==> src/rtl/st2_pkg.sv <==
// ---------------------------------------------------------------------------
// st2_pkg
// Shared definitions for the stage-2 branch controller:
//   - br_type encodings (BEQ / BGT / BLT / reserved)
//   - cmp_result encodings from the external comparator
//   - controller FSM state enum
//   - width of the optional statistics counters and a saturating increment
// ---------------------------------------------------------------------------
package st2_pkg;

    // Branch condition encodings carried with the stage-2 instruction.
    typedef enum logic [1:0] {
        BR_BEQ  = 2'b00,
        BR_BGT  = 2'b01,
        BR_BLT  = 2'b10,
        BR_RSVD = 2'b11
    } br_type_e;

    // Comparator verdict for op1 versus reg15.
    typedef enum logic [1:0] {
        CMP_EQ  = 2'b00,
        CMP_GT  = 2'b01,
        CMP_LT  = 2'b10,
        CMP_INV = 2'b11
    } cmp_e;

    // Controller states.
    typedef enum logic [1:0] {
        ST_IDLE      = 2'b00,
        ST_WAIT_OPND = 2'b01,
        ST_RESOLVE   = 2'b10,
        ST_FLUSH     = 2'b11
    } st2_state_e;

    // Width of the optional branch statistics counters.
    localparam int STAT_W = 16;

    // Increment that sticks at all-ones instead of wrapping to zero.
    function automatic logic [STAT_W-1:0] sat_inc(input logic [STAT_W-1:0] value);
        logic [STAT_W-1:0] result;
        if (value == {STAT_W{1'b1}}) begin
            result = value;
        end else begin
            result = value + 16'd1;
        end
        return result;
    endfunction

endpackage : st2_pkg

==> src/rtl/st2_branch_eval.sv <==
// ---------------------------------------------------------------------------
// st2_branch_eval
// Purely combinational taken/not-taken decision for a stage-2 branch.
//
// Ports:
//   br_type    in  [1:0]  branch condition (BEQ/BGT/BLT/reserved)
//   cmp_result in  [1:0]  comparator verdict (EQ/GT/LT/invalid)
//   taken      out        branch condition satisfied
//   invalid    out        comparator reported an invalid result
//
// A reserved br_type or an invalid cmp_result never produces taken.
// ---------------------------------------------------------------------------
module st2_branch_eval
    import st2_pkg::*;
(
    input  logic [1:0] br_type,
    input  logic [1:0] cmp_result,
    output logic       taken,
    output logic       invalid
);

    logic taken_s;
    logic invalid_s;

    // Match branch condition against comparator verdict.
    always_comb begin
        taken_s   = 1'b0;
        invalid_s = (cmp_result == CMP_INV);
        case (br_type)
            BR_BEQ:  taken_s = (cmp_result == CMP_EQ);
            BR_BGT:  taken_s = (cmp_result == CMP_GT);
            BR_BLT:  taken_s = (cmp_result == CMP_LT);
            default: taken_s = 1'b0;
        endcase
    end

    assign taken   = taken_s;
    assign invalid = invalid_s;

endmodule : st2_branch_eval

==> src/rtl/st2_branch_ctrl.sv <==
// ---------------------------------------------------------------------------
// st2_branch_ctrl
// Stage-2 branch controller. Accepts a branch from the pipeline, waits for
// forwarded operands if needed, resolves taken/not-taken from the external
// comparator result and, when taken, redirects the PC and squashes IF/ID for
// one cycle.
//
// Parameters:
//   DATA_W    width of the branch target / PC
//   MAX_WAIT  cycles allowed in WAIT_OPND before the branch is abandoned
//
// Ports:
//   clk        in               rising-edge clock
//   rst        in               synchronous active-high reset
//   br_valid   in               stage-2 branch present
//   br_type    in  [1:0]        branch condition
//   br_target  in  [DATA_W-1:0] taken-branch PC
//   op_ready   in               comparator operands valid
//   cmp_result in  [1:0]        comparator verdict
//   stall      out              freeze IF/ID (combinational)
//   flush      out              squash IF/ID instruction
//   pc_sel     out              load pc_target into PC
//   pc_target  out [DATA_W-1:0] latched branch target
//   err        out              sticky: operand timeout or invalid compare
//   br_cnt     out [15:0]       branches resolved      (BRANCH_STATS_EN only)
//   taken_cnt  out [15:0]       taken branches         (BRANCH_STATS_EN only)
//
// Configuration macro: BRANCH_STATS_EN adds the saturating statistics
// counters and their output ports.
// ---------------------------------------------------------------------------
module st2_branch_ctrl
    import st2_pkg::*;
#(
    parameter int DATA_W   = 16,
    parameter int MAX_WAIT = 4
) (
    input  logic              clk,
    input  logic              rst,
    input  logic              br_valid,
    input  logic [1:0]        br_type,
    input  logic [DATA_W-1:0] br_target,
    input  logic              op_ready,
    input  logic [1:0]        cmp_result,
    output logic              stall,
    output logic              flush,
    output logic              pc_sel,
    output logic [DATA_W-1:0] pc_target,
    output logic              err
`ifdef BRANCH_STATS_EN
    ,
    output logic [STAT_W-1:0] br_cnt,
    output logic [STAT_W-1:0] taken_cnt
`endif
);

    // Wide enough to hold MAX_WAIT itself.
    localparam int CNT_W = (MAX_WAIT < 2) ? 1 : $clog2(MAX_WAIT + 1);

    st2_state_e        state_q;
    logic [CNT_W-1:0]  wait_cnt_q;
    logic [CNT_W-1:0]  wait_cnt_d;
    logic [1:0]        type_q;
    logic [DATA_W-1:0] target_q;
    logic              err_q;

    logic              taken_s;
    logic              invalid_s;
    logic              timeout_s;
    logic              stall_s;
    logic              redirect_s;

    // Decision logic operates on the latched branch type so that the
    // pipeline is free to change br_type once the branch is accepted.
    st2_branch_eval u_eval (
        .br_type    (type_q),
        .cmp_result (cmp_result),
        .taken      (taken_s),
        .invalid    (invalid_s)
    );

    // Next wait count and the abandon condition for WAIT_OPND.
    always_comb begin
        wait_cnt_d = wait_cnt_q + CNT_W'(1);
        timeout_s  = (wait_cnt_d == CNT_W'(MAX_WAIT));
    end

    // Controller FSM with its latched branch fields and sticky error.
    always_ff @(posedge clk) begin
        if (rst) begin
            state_q    <= ST_IDLE;
            wait_cnt_q <= {CNT_W{1'b0}};
            type_q     <= 2'b00;
            target_q   <= {DATA_W{1'b0}};
            err_q      <= 1'b0;
        end else begin
            case (state_q)
                ST_IDLE: begin
                    if (br_valid) begin
                        type_q     <= br_type;
                        target_q   <= br_target;
                        wait_cnt_q <= {CNT_W{1'b0}};
                        state_q    <= op_ready ? ST_RESOLVE : ST_WAIT_OPND;
                    end
                end
                ST_WAIT_OPND: begin
                    if (op_ready) begin
                        state_q <= ST_RESOLVE;
                    end else if (timeout_s) begin
                        // Operands never arrived: drop the branch, no redirect.
                        state_q    <= ST_IDLE;
                        err_q      <= 1'b1;
                        wait_cnt_q <= {CNT_W{1'b0}};
                    end else begin
                        wait_cnt_q <= wait_cnt_d;
                    end
                end
                ST_RESOLVE: begin
                    if (invalid_s) begin
                        err_q <= 1'b1;
                    end
                    state_q <= taken_s ? ST_FLUSH : ST_IDLE;
                end
                ST_FLUSH: begin
                    state_q <= ST_IDLE;
                end
                default: begin
                    state_q <= ST_IDLE;
                end
            endcase
        end
    end

    // Stall and redirect decode; both forced low while reset is asserted.
    always_comb begin
        stall_s    = 1'b0;
        redirect_s = 1'b0;
        if (rst) begin
            stall_s    = 1'b0;
            redirect_s = 1'b0;
        end else begin
            case (state_q)
                ST_IDLE:      stall_s    = br_valid;
                ST_WAIT_OPND: stall_s    = 1'b1;
                ST_RESOLVE:   stall_s    = 1'b1;
                ST_FLUSH:     redirect_s = 1'b1;
                default: begin
                    stall_s    = 1'b0;
                    redirect_s = 1'b0;
                end
            endcase
        end
    end

    assign stall     = stall_s;
    assign flush     = redirect_s;
    assign pc_sel    = redirect_s;
    assign pc_target = target_q;
    assign err       = err_q;

`ifdef BRANCH_STATS_EN
    logic [STAT_W-1:0] br_cnt_q;
    logic [STAT_W-1:0] taken_cnt_q;

    // Count every resolution and every resolution that leads to FLUSH.
    always_ff @(posedge clk) begin
        if (rst) begin
            br_cnt_q    <= {STAT_W{1'b0}};
            taken_cnt_q <= {STAT_W{1'b0}};
        end else if (state_q == ST_RESOLVE) begin
            br_cnt_q <= sat_inc(br_cnt_q);
            if (taken_s) begin
                taken_cnt_q <= sat_inc(taken_cnt_q);
            end
        end
    end

    assign br_cnt    = br_cnt_q;
    assign taken_cnt = taken_cnt_q;
`endif

endmodule : st2_branch_ctrl
==> config.mk <==
export PLATFORM = asap7
export DESIGN_NAME = st2_branch_ctrl
export DESIGN_NICKNAME = d
export VERILOG_FILES = /design/src/rtl/st2_pkg.sv /design/src/rtl/st2_branch_eval.sv /design/src/rtl/st2_branch_ctrl.sv
export SDC_FILE = /design/constraint.sdc
export NUM_CORES = 1
export LEC_CHECK = 0
export ABC_AREA = 1
export ABC_CLOCK_PERIOD_IN_PS = 150
export BUFFER_PORTS_ARGS = -buffer_cell BUFx2_ASAP7_75t_R
export CAP_MARGIN = 15
export CORE_ASPECT_RATIO = 0.5
export CORE_MARGIN = 2.5
export CORE_UTILIZATION = 32
export CORNER = BC
export DETAILED_ROUTE_END_ITERATION = 8
export GPL_ROUTABILITY_DRIVEN = 0
export SLEW_MARGIN = 20
export SYNTH_ARGS = -nofsm -noshare
export SYNTH_HDL_FRONTEND = slang
export SYNTH_HIERARCHICAL = 1
export SYNTH_MINIMUM_KEEP_SIZE = 0
export SYNTH_SLANG_ARGS = --single-unit
==> constraint.sdc <==
# times in ps, capacitances in fF
create_clock -name clk -period 150 [get_ports clk]
set_input_delay 22.5 -clock clk [delete_from_list [all_inputs] [get_ports clk]]
set_output_delay 22.5 -clock clk [all_outputs]
set_load 3 [all_outputs]
# After elaboration in Yosys (flattened, before gate mapping)
# Cells that the tools add are included.
# W data, S select, Z words.
# op_classes
eq_ne	14
n_addsub	1
n_reduce_logical	10
n_mux	19
# op_table
cell	count
$eq A2 B2 Y1 const B	5
$mux W2	5
$mux W3	3
$ne A2 B2 Y1 const B	4
$pmux W2 S4	1
$eq A2 B1 Y1 const B	3
$logic_not A2 Y1	3
$mux W1	6
$pmux W3 S2	1
$pmux W1 S2	2
$reduce_and A2 Y1	2
$reduce_and A4 Y1	1
$reduce_bool A2 Y1	2
$add A3 B1 Y3 const B	1
$eq A3 B3 Y1 const B	1
$ne A3 B3 Y1 const B	1
$pmux W1 S3	1
$reduce_and A3 Y1	1
$reduce_or A2 Y1	1
# totals
out_inout_bits	20
reg_bits	24
wordCells	49
in_bits	24

# Depth between registers and ports, before layout
# Gate-level depths: netlist of the first run.
# logic_depth
depth_word	5
mapped_depth	7
depth_no_buf	7

# By module
# The synthesis of the first run kept the hierarchy.
# by_module_without_submodules
mod	cells_each	n_inst	seq_area_each_um2	area_each_um2
st2_branch_ctrl	128	1	6.998	16.986
st2_branch_eval	7	1	0.000	0.744

# Least setup slack after synthesis of the first run
# OpenSTA, ideal clock, no wires.
# synth_timing
path_kind	register to register
start	reg state_q[0]
end	reg target_q[0] (netlist: pc_target[0])
arrival_time_ps	128.4
n_path_buf	1
synth_period_minus_slack_ps	143.4
setup_time_ps	15.0
slack_ps	6.6
t_required_ps	135.0
stages_incl_launch_ff	6
cell_sequence	DFFHQNx1 -> AND3x4 -> INVx8 -> BUFx12f -> OAI21x1 -> AOI21x1
# synth_between
elab_chain_cells	2
# synth_rtl
element	line	source
from (decl)	st2_branch_ctrl.sv:59	st2_state_e state_q;
from (signal assigned)	st2_branch_ctrl.sv:102	state_q <= op_ready ? ST_RESOLVE : ST_WAIT_OPND;
from (signal assigned)	st2_branch_ctrl.sv:121	state_q <= taken_s ? ST_FLUSH : ST_IDLE;
$logic_not A2 Y1	st2_branch_ctrl.sv:96	case (state_q)
$reduce_and A2 Y1 (no source line)	n/a	
to (signal assigned)	st2_branch_ctrl.sv:93	target_q <= {DATA_W{1'b0}};
to (signal assigned)	st2_branch_ctrl.sv:100	target_q <= br_target;
to (decl)	st2_branch_ctrl.sv:63	logic [DATA_W-1:0] target_q;
# No other way between the ends.
# A chain may end at the register's enable or synchronous reset.

# Worst setup path after layout of the first run
# layout_timing
start	reg state_q[0]
end	out stall
# layout_between
elab_chain_cells	4
elab_cells_between_ends	6
cone_classes	eq/ne: 2; mux: 2; reduce/logical: 2
# layout_rtl
element	line	source
$eq A2 B2 Y1 or $eq A2 B1 Y1 (tied branches)	st2_branch_ctrl.sv:141	case (state_q)
$reduce_or A2 Y1 (no source line)	n/a	
$pmux W1 S2 (*)	st2_branch_ctrl.sv:141	
$mux W1 (*)	st2_branch_ctrl.sv:137	if (rst) begin
to (decl)	st2_branch_ctrl.sv:44	output logic stall,
# Every way passes the cells marked *; elsewhere a longest branch is shown, timed or not.

==> results of run 1 <==
## metrics by stage
stage / std cells / area [um2]
2_1_floorplan: 135 / 17.7
3_3_place_gp: 219 / 22.2
3_5_place_dp: 219 / 22.2
4_1_cts: 250 / 25.0
5_1_grt: 257 / 26.8
6_report: 257 / 26.8
## area by class of cell
cell class,count,area share (%)
Tap cell,36,3.91
Timing Repair Buffer,88,30.4
Multi-Input combinational cell,76,32.9
Inverter,29,5.49
Sequential cell,24,26.2
Clock buffer,3,0.815
Timing Repair inverter,1,0.326
## worst reg2reg max path, stage delays in order, from the launching register on
cell	delay, ps
DFFHQNx2	49
BUFx6f	18
BUFx6f	13
AND3x4	24
INVx8	10
BUFx12f	19
OAI21x1	9
AOI21x1	11
## power breakdown
part	internal (mW)	total, mW	switching [mW]	leakage, nW
Sequential	0.274	0.292	0.0182	3.96
Combinational	0.135	0.267	0.132	12.6
Clock	0.0275	0.0977	0.0701	0.130
## what timing repair did
item | CTS | global route
setup endpoints to repair | 3 | 24
pin swaps | 4 | 26
hold buffers | 19 | 0
gates cloned | 0 | 1
gates resized for setup | 14 | 22
setup buffers | 9 | 6
hold endpoints to repair | 20 | 0
## cell usage in the layout (no fill, tap or decap), types with 2 or more instances in the layout
| cell type | Yosys | routed |
|---|---|---|
| BUFx2 | 1 | 62 |
| AOI21x1 | 28 | 28 |
| INVx1 | 26 | 26 |
| OAI21x1 | 22 | 22 |
| DFFHQNx1 | 24 | 22 |
| BUFx3 | 0 | 14 |
| BUFx6f | 0 | 10 |
| AND3x1 | 4 | 4 |
| NOR2x1 | 7 | 4 |
| BUFx12f | 2 | 4 |
| NOR2x2 | 0 | 3 |
| NAND2x2 | 0 | 3 |
| NAND2x1 | 6 | 3 |
| INVx4 | 0 | 2 |
| DFFHQNx2 | 0 | 2 |
| AND2x2 | 3 | 2 |
## metal layers
metal | part of all wire [%] | GRT usage, %
M2 | 34 | 5.01
M3 | 48 | 5.81
M4 | 5.9 | 1.16
M5 | 12 | 2.47
M6 | 0 | 0
M7 | 0 | 0
## cells by family after synthesis
logic type	share of synthesized area, %
buffers and inverters	13.2
DFF	39.5
AOI/OAI and AO/OA	33.9
and+or+nand+nor	12.6
xor gates and xnor gates	0.905
## cell usage after synthesis
cell	n	share of area [%]
NOR2x1	7	3.5
NOR3x1	1	0.90
BUFx4f	1	0.66
BUFx2	1	0.41
AND3x1	4	2.0
INVx2	1	0.33
NAND2x1	6	3.0
INVx1	26	6.4
INVx8	1	0.82
OAI21x1	22	14
OR2x4	1	0.66
XOR2x2	1	0.90
BUFx12f	2	3.0
AND2x2	3	1.5
BUFx4	2	1.2
AOI21x1	28	18
INVx3	1	0.41
AND3x4	1	1.2
AO21x1	2	0.99
DFFHQNx1	24	39
## sequential cells by signal, indices dropped and copies added, names as in the netlist
name and flops:
pc_target 16, wait_cnt_q 3, err 1, type_q 2, state_q 2
## path summary, 6_finish.rpt
| kind | to | slack (ps) | cells after the start |
|---|---|---|---|
| worst max-delay path | stall | -20 | 4 |
| worst min-delay path | state_q[1] | 7 | 3 |
| worst max register to register | pc_target[14] | -11 | 7 |
| worst min register to register | pc_target[12] | 37 | 1 |
==> impl_metrics.ini, run 1 <==
[clock_network]
cts_max_level = 1
cts_made_buffers = 3
cts.reportedPaths.clkPinSlew_ps = 28
clock_path_buffers = 2
clockRootBuffer = BUFx2
cts.sinks = 24
clock_latency_ps = 36
cts_tree = built

[job]
maxCapViolations = 0

[critical_path]
end_kind = primary output
cpPeakStageDelay_ps = 49
path_cells = AND2x4, AO21x2, AOI21x1, BUFx3
cpMaxStageDelayCell = DFFHQNx2
r2r-start = state_q[1]
worstPathMaxFanout = 2
cp.required_ps = 128
crit_arrival_ps = 147
worst-path-buf-inv = 1
setup.worst_path.start = state_q[0]
cp_top_family = flip-flops
critical_path_class = flop to primary output
cp-start-kind = flop

[pwr]
p_total_mw = 0.657
p_leak_nw = 16.7
peakVddDrop_v = 0.00822
powerDensity_nw_per_um2 = 24500

[route]
drtIter0Drc = 44
vias = 1397
routedWlPerCell_um = 1.59
drt-m2-wl_um = 137
wl_m4_um = 24
wl_m3_um = 196
via_per_inst = 5.44
drt_pre_antenna_iters = 4
totalWireLength_um = 408
ant_nets = 0
drcViolationCount = 0

[layout]
nets = 247
area_growth_pct = 51.3
antenna_cells = 0
area.sequential_um2 = 7.03
multiInputGateArea_um2 = 8.82
drive_gt1_share_pct = 49.8
num-fill-cells = 269
final_util_pct = 52.7

[floorplanning]
floorplan.initialDensity_pct = 34.8
die_w_um = 15.5
fp.coreArea_um2 = 50.9
std_cell_rows = 18
dieArea_um2 = 159
dieHeight_um = 10.3
ioPinCount = 44

[run_status]
violations = setup timing
outcome = finished, violations left

[placed_design]
dpl_worst_slack_ps = 3.04
port_buffers = 43
hpwl_um = 318

[synthesis]
seq_area_frac_synth_pct = 39.5
synth_area_um2 = 17.7
ys_warn_count = 33
synth_area_per_cell_um2 = 0.131
syn_nets = 159
ys_ff_latch = 24
synthCells = 135
yosysUniqueCellTypes = 20

[global_route]
first_global_vias = 1376
grt_use_total_pct = 2.93
overflow = 0
grt_max_degree = 13
grt_pass1_wl_um = 614

[sta]
setup-tns-final_ps = -231
fin_skew_ps = 3.04
finalSetupViolations = 23
fin_crit_sh_pct = 113
hold_ws_ps = 6.66
finalHoldViolCount = 0
max_slew_margin_pct = 88.4
fmax_mhz = 5890
grt_setup_unrepaired = yes
report.final.slew_viol_count = 0
finalWorstSetupSlack_ps = -19.9
period_needed_ps = 170
worstMarginPinSlew_ps = 37.0

[worst_hold_path]
min-delay-start = op_ready
worstHoldPathType = input port to flop
Power figures use the tool's default switching activity.
==> run 2, diff against run 1 <==
- MAX_ROUTING_LAYER: unset -> M5
- SLEW_MARGIN: 20 -> unset
==> run 2 against run 1 <==
Against the previous run:
- the flow still finishes with violations (setup timing)
- final cell count is 0.39% lower
- register-to-register slack got worse by 3 ps
- maximum frequency is 0.17% lower
- non-clock buffer count decreased by 1
- clock power up 0.5%
- global-route usage rose by 1.0 points
- routed wire length decreased by 2.2%
- combinational power fell by 2%
- sequential share of layout area increased by 0.29 points
- count of clock-buffer cells in the layout unchanged
- setup slack got worse by 0.29 ps
==> impl_metrics.ini, run 2 (synthesized netlist as in run 1, its figures left out) <==
[run_status]
outcome = finished, violations left
violations = setup timing

[layout]
final_common_cell = BUFx2
drive_gt1_share_pct = 48.6
stdcell_area_um2 = 26.5
final_cell_mix = BUFx2 (62), AOI21x1 (28), INVx1 (26)
area_growth_pct = 49.7
instances_no_fill = 256
nets = 246
antenna_cells = 0
largest_reg_flops = 16

[floorplanning]
dieArea_um2 = 159
die_w_um = 15.5
std_cell_rows = 18
dieHeight_um = 10.3
fp.coreArea_um2 = 50.9
floorplan.initialDensity_pct = 34.8
ioPinCount = 44

[placed_design]
port_buffers = 43
place_inst = 219
placed_area_um2 = 22.2
hpwl_um = 323

[route]
vias = 1353
drtIter0Drc = 5
wl_m4_um = 20
drt-m2-wl_um = 145
drcViolationCount = 0
via_per_inst = 5.29
totalWireLength_um = 399
drt_pre_antenna_iters = 4
routedWlPerCell_um = 1.56
wl_m3_um = 191
ant_nets = 0

[clock_network]
clock_path_buffers = 2
cts_made_buffers = 3
cts_max_level = 1
cts.reportedPaths.clkPinSlew_ps = 29
clock_latency_ps = 36
clockRootBuffer = BUFx2
cts_tree = built
cts.sinks = 24

[critical_path]
cp-start-kind = flop
cpMaxStageDelayCell = DFFHQNx2
path_cells = AND2x4, AO21x2, AOI21x1, BUFx3
end_kind = primary output
cp_top_family = flip-flops
cpPeakStageDelay_ps = 49
critical_path_class = flop to primary output
worstPathMaxFanout = 2
worst-path-buf-inv = 1
crit_arrival_ps = 148
cp.required_ps = 128

[job]
maxCapViolations = 0

[sta]
grt_setup_unrepaired = yes
finalSetupViolations = 22
hold_ws_ps = 4.41
finalWorstSetupSlack_ps = -20.2
finalHoldViolCount = 0
fin_crit_sh_pct = 113
fin_skew_ps = 3.62
period_needed_ps = 170
max_slew_margin_pct = 88.6
worstMarginPinSlew_ps = 36.4
fmax_mhz = 5880
report.final.slew_viol_count = 0

[pwr]
peakVddDrop_v = 0.00941
powerDensity_nw_per_um2 = 24600
p_leak_nw = 16.4

[global_route]
first_global_vias = 1397
grt_use_total_pct = 3.93
grt_max_degree = 13
overflow = 0
grt_pass1_wl_um = 638

[worst_hold_path]
worstHoldPathType = input port to flop
==> run 2: changes by cell type in the layout (fill, tap and decap cells not counted) <==
cell,previous run,this run
BUFx4f,1,0
BUFx6f,10,6
BUFx12f,4,5
BUFx3,14,17
NOR2x1,4,6
NOR2x2,3,1
==> run 2: through the flow <==
stage               total power, mW  utilization (%)  TNS (ps)  setup WS (ps)
global route                  0.675             52.1      -376          -25.9
detailed placement            0.498             43.6         0           3.46
floorplan                     0.441                -         0           6.55
CTS                           0.626             49.2      -204          -20.4
finish                        0.652             52.1      -262          -20.2
global placement              0.496             43.6         0           5.70
==> run 2: repair_timing <==
| action | CTS | global route |
|---|---|---|
| pin swaps | 6 | 23 |
| setup buffers | 10 | 4 |
| endpoints found under the hold margin | 20 | 0 |
| resized for setup | 15 | 18 |
| hold buffers | 19 | 0 |
| setup endpoints to repair | 3 | 26 |
| cloned | 0 | 1 |
==> run 2: power breakdown <==
part           switching, mW  internal, mW  leakage, nW  total (mW)
Combinational          0.129         0.132         12.3       0.262
Sequential            0.0185         0.274         3.96       0.292
Clock                 0.0707        0.0276        0.130      0.0982
==> run 2: final timing paths <==
check                              startpoint            end  slack (ps)  cells past startpoint
worst min-delay path                 op_ready     state_q[1]           4                      3
worst min register to register  pc_target[10]  pc_target[10]          37                      1
worst max register to register     state_q[1]   pc_target[9]         -14                      7
worst max-delay path               state_q[1]          stall         -20                      4
==> run 2: area by class of cell <==
class	count	area [um2]
clock buffers	3	0.219
fillers	286	24.4
inverters	29	1.47
multi-input cells	76	8.70
flip-flops and latches	24	7.03
well taps	36	1.05
repair buffers	87	7.98
repair inverters	1	0.0875
==> run 2: per-layer routing <==
metal / up-vias / part of all wire [%] / track usage, %
M7: - / 0 / -
M1: 598 / - / -
M2: 665 / 36 / 5.33
M5: 0 / 11 / 2.14
M4: 34 / 5.0 / 1.23
M3: 56 / 48 / 6.10
M6: 0 / 0 / -
==> run 2: tightest hold or removal path, stage by stage <==
cell and delay, ps:
BUFx2 15, OAI21x1 10, NOR3x1 7
==> run 3, diff against run 2 <==
- CORE_UTILIZATION: 32 -> 51
- PLACE_DENSITY: unset -> 0.8
==> run 3 against run 2 <==
Against the previous run:
- the flow still finishes with violations (setup timing)
- clock power is 22% higher
- combinational power is 3% higher
- sequential share of layout area down 0.11 points
- critical endpoint is now pc_sel
- largest power group unchanged
==> impl_metrics.ini, run 3 (synthesized netlist as in run 1, its figures left out) <==
[global_route]
grt_use_total_pct = 5.54
overflow = 0
first_global_vias = 1340
grt_pass1_wl_um = 675
grt_max_degree = 14

[sta]
hold_ws_ps = 6.36
fin_crit_sh_pct = 112
finalWorstSetupSlack_ps = -18.0
period_needed_ps = 168
report.final.slew_viol_count = 0
max_slew_margin_pct = 85.0
setup-tns-final_ps = -216
fin_skew_ps = 3.54
finalSetupViolations = 22
grt_setup_unrepaired = yes
finalHoldViolCount = 0
fmax_mhz = 5950
worstMarginPinSlew_ps = 48.0

[layout]
instances_no_fill = 251
largest_reg_flops = 16
nets = 248
final_cell_mix = BUFx2 (62), AOI21x1 (28), INVx1 (26)
stdcell_area_um2 = 26.5
num-fill-cells = 123
drive_gt1_share_pct = 49.3
antenna_cells = 0
final_util_pct = 85.0
final_common_cell = BUFx2
area_growth_pct = 49.7

[placed_design]
placed_area_um2 = 21.7
port_buffers = 43
place_inst = 209
hpwl_um = 321
dpl_worst_slack_ps = 5.45

[job]
maxCapViolations = 0

[clock_network]
cts.sinks = 24
cts_made_buffers = 3
clockRootBuffer = BUFx2
clock_latency_ps = 37
clock_path_buffers = 2
cts.reportedPaths.clkPinSlew_ps = 31
cts_max_level = 1
cts_tree = built

[floorplanning]
std_cell_rows = 14
dieHeight_um = 9.17
floorplan.initialDensity_pct = 56.8
die_w_um = 13.3
ioPinCount = 44
fp.coreArea_um2 = 31.2
dieArea_um2 = 122

[critical_path]
cp-start-kind = flop
end_kind = primary output
path_cells = BUFx3, INVx3, AND3x1, BUFx3
rr_endpoint = pc_target[9]
cp.required_ps = 128
ff2ff_setup_slack_ps = -13
critPathCapture = pc_sel
setup.worst_path.start = state_q[1]
rr_worst_depth = 7
crit_arrival_ps = 146
r2r-start = state_q[1]
path_common_cell = BUFx3
worstPathMaxFanout = 3
critical_path_class = flop to primary output
cpMaxStageDelayCell = DFFHQNx1
cpPeakStageDelay_ps = 44

[route]
ant_nets = 0
vias = 1452
drt_pre_antenna_iters = 3
routedWlPerCell_um = 1.86
totalWireLength_um = 468
via_per_inst = 5.78
drcViolationCount = 0
drtIter0Drc = 41

[pwr]
peakVddDrop_v = 0.00586
p_leak_nw = 16.4
p_total_mw = 0.680
powerDensity_nw_per_um2 = 25600

[run_status]
violations = setup timing
outcome = finished, violations left

[worst_hold_path]
worstHoldPathType = input port to flop
==> run 3: cell types whose count changed in the layout (fill, tap and decap cells not counted), moves of 2 or more <==
cell,before,now
BUFx4f,0,3
BUFx6f,6,4
DFFHQNx1,22,24
DFFHQNx2,2,0
INVx3,0,2
NOR2x1,6,4
NOR2x2,1,3
==> run 3: where the power goes <==
| group | internal, mW | switching [mW] | leakage, nW |
|---|---|---|---|
| Combinational | 0.134 | 0.135 | 12.3 |
| Sequential | 0.273 | 0.0182 | 3.88 |
| Clock | 0.0434 | 0.0765 | 0.217 |
==> run 3: final cells by class <==
class                           count  area, um2  area share, %
Clock buffer                        4      0.335           1.26
Inverter                           29       1.43           5.38
Multi-Input combinational cell     76       8.76           33.0
Sequential cell                    24       7.00           26.4
Tap cell                           28      0.816           3.08
Timing Repair Buffer               89       8.11           30.5
Timing Repair inverter              1     0.0875          0.330
==> run 3: layer usage <==
metal / routed length [um] / vias up / part of all wire, % / GRT usage [%]
M7: 0 / - / 0 / -
M6: 0 / 0 / 0 / -
M5: 27 / 0 / 5.8 / 1.58
M4: 35 / 27 / 7.5 / 2.13
M3: 230 / 77 / 49 / 8.39
M2: 174 / 745 / 37 / 8.60
M1: - / 603 / - / -
==> run 3: worst max-delay path, delay by kind of cell (launching register included) <==
family / cells / cell delay, ps
and+or+nand+nor: 1 / 20
buffers and inverters: 3 / 43
DFF: 1 / 44
==> run 3: worst min path at each step <==
| stage | slack (ps) | cells after the start | from | end |
|---|---|---|---|---|
| after detailed placement | 36 | 2 | rst | err |
| after global placement | 36 | 1 | pc_target[4] | pc_target[4] |
| after floorplan | 17 | 1 | rst | err |
| final | 6 | 3 | op_ready | state_q[1] |
| after global routing | 7 | 3 | op_ready | state_q[1] |
| after CTS | 4 | 3 | op_ready | state_q[1] |
==> run 3: timing repair <==
action | in CTS | in global routing
gates cloned | 0 | 3
endpoints found under the hold margin | 20 | 0
gates resized for setup | 7 | 21
endpoints found under the setup margin | 3 | 24
setup buffers | 9 | 8
hold buffers | 19 | 0
pin swaps | 6 | 23
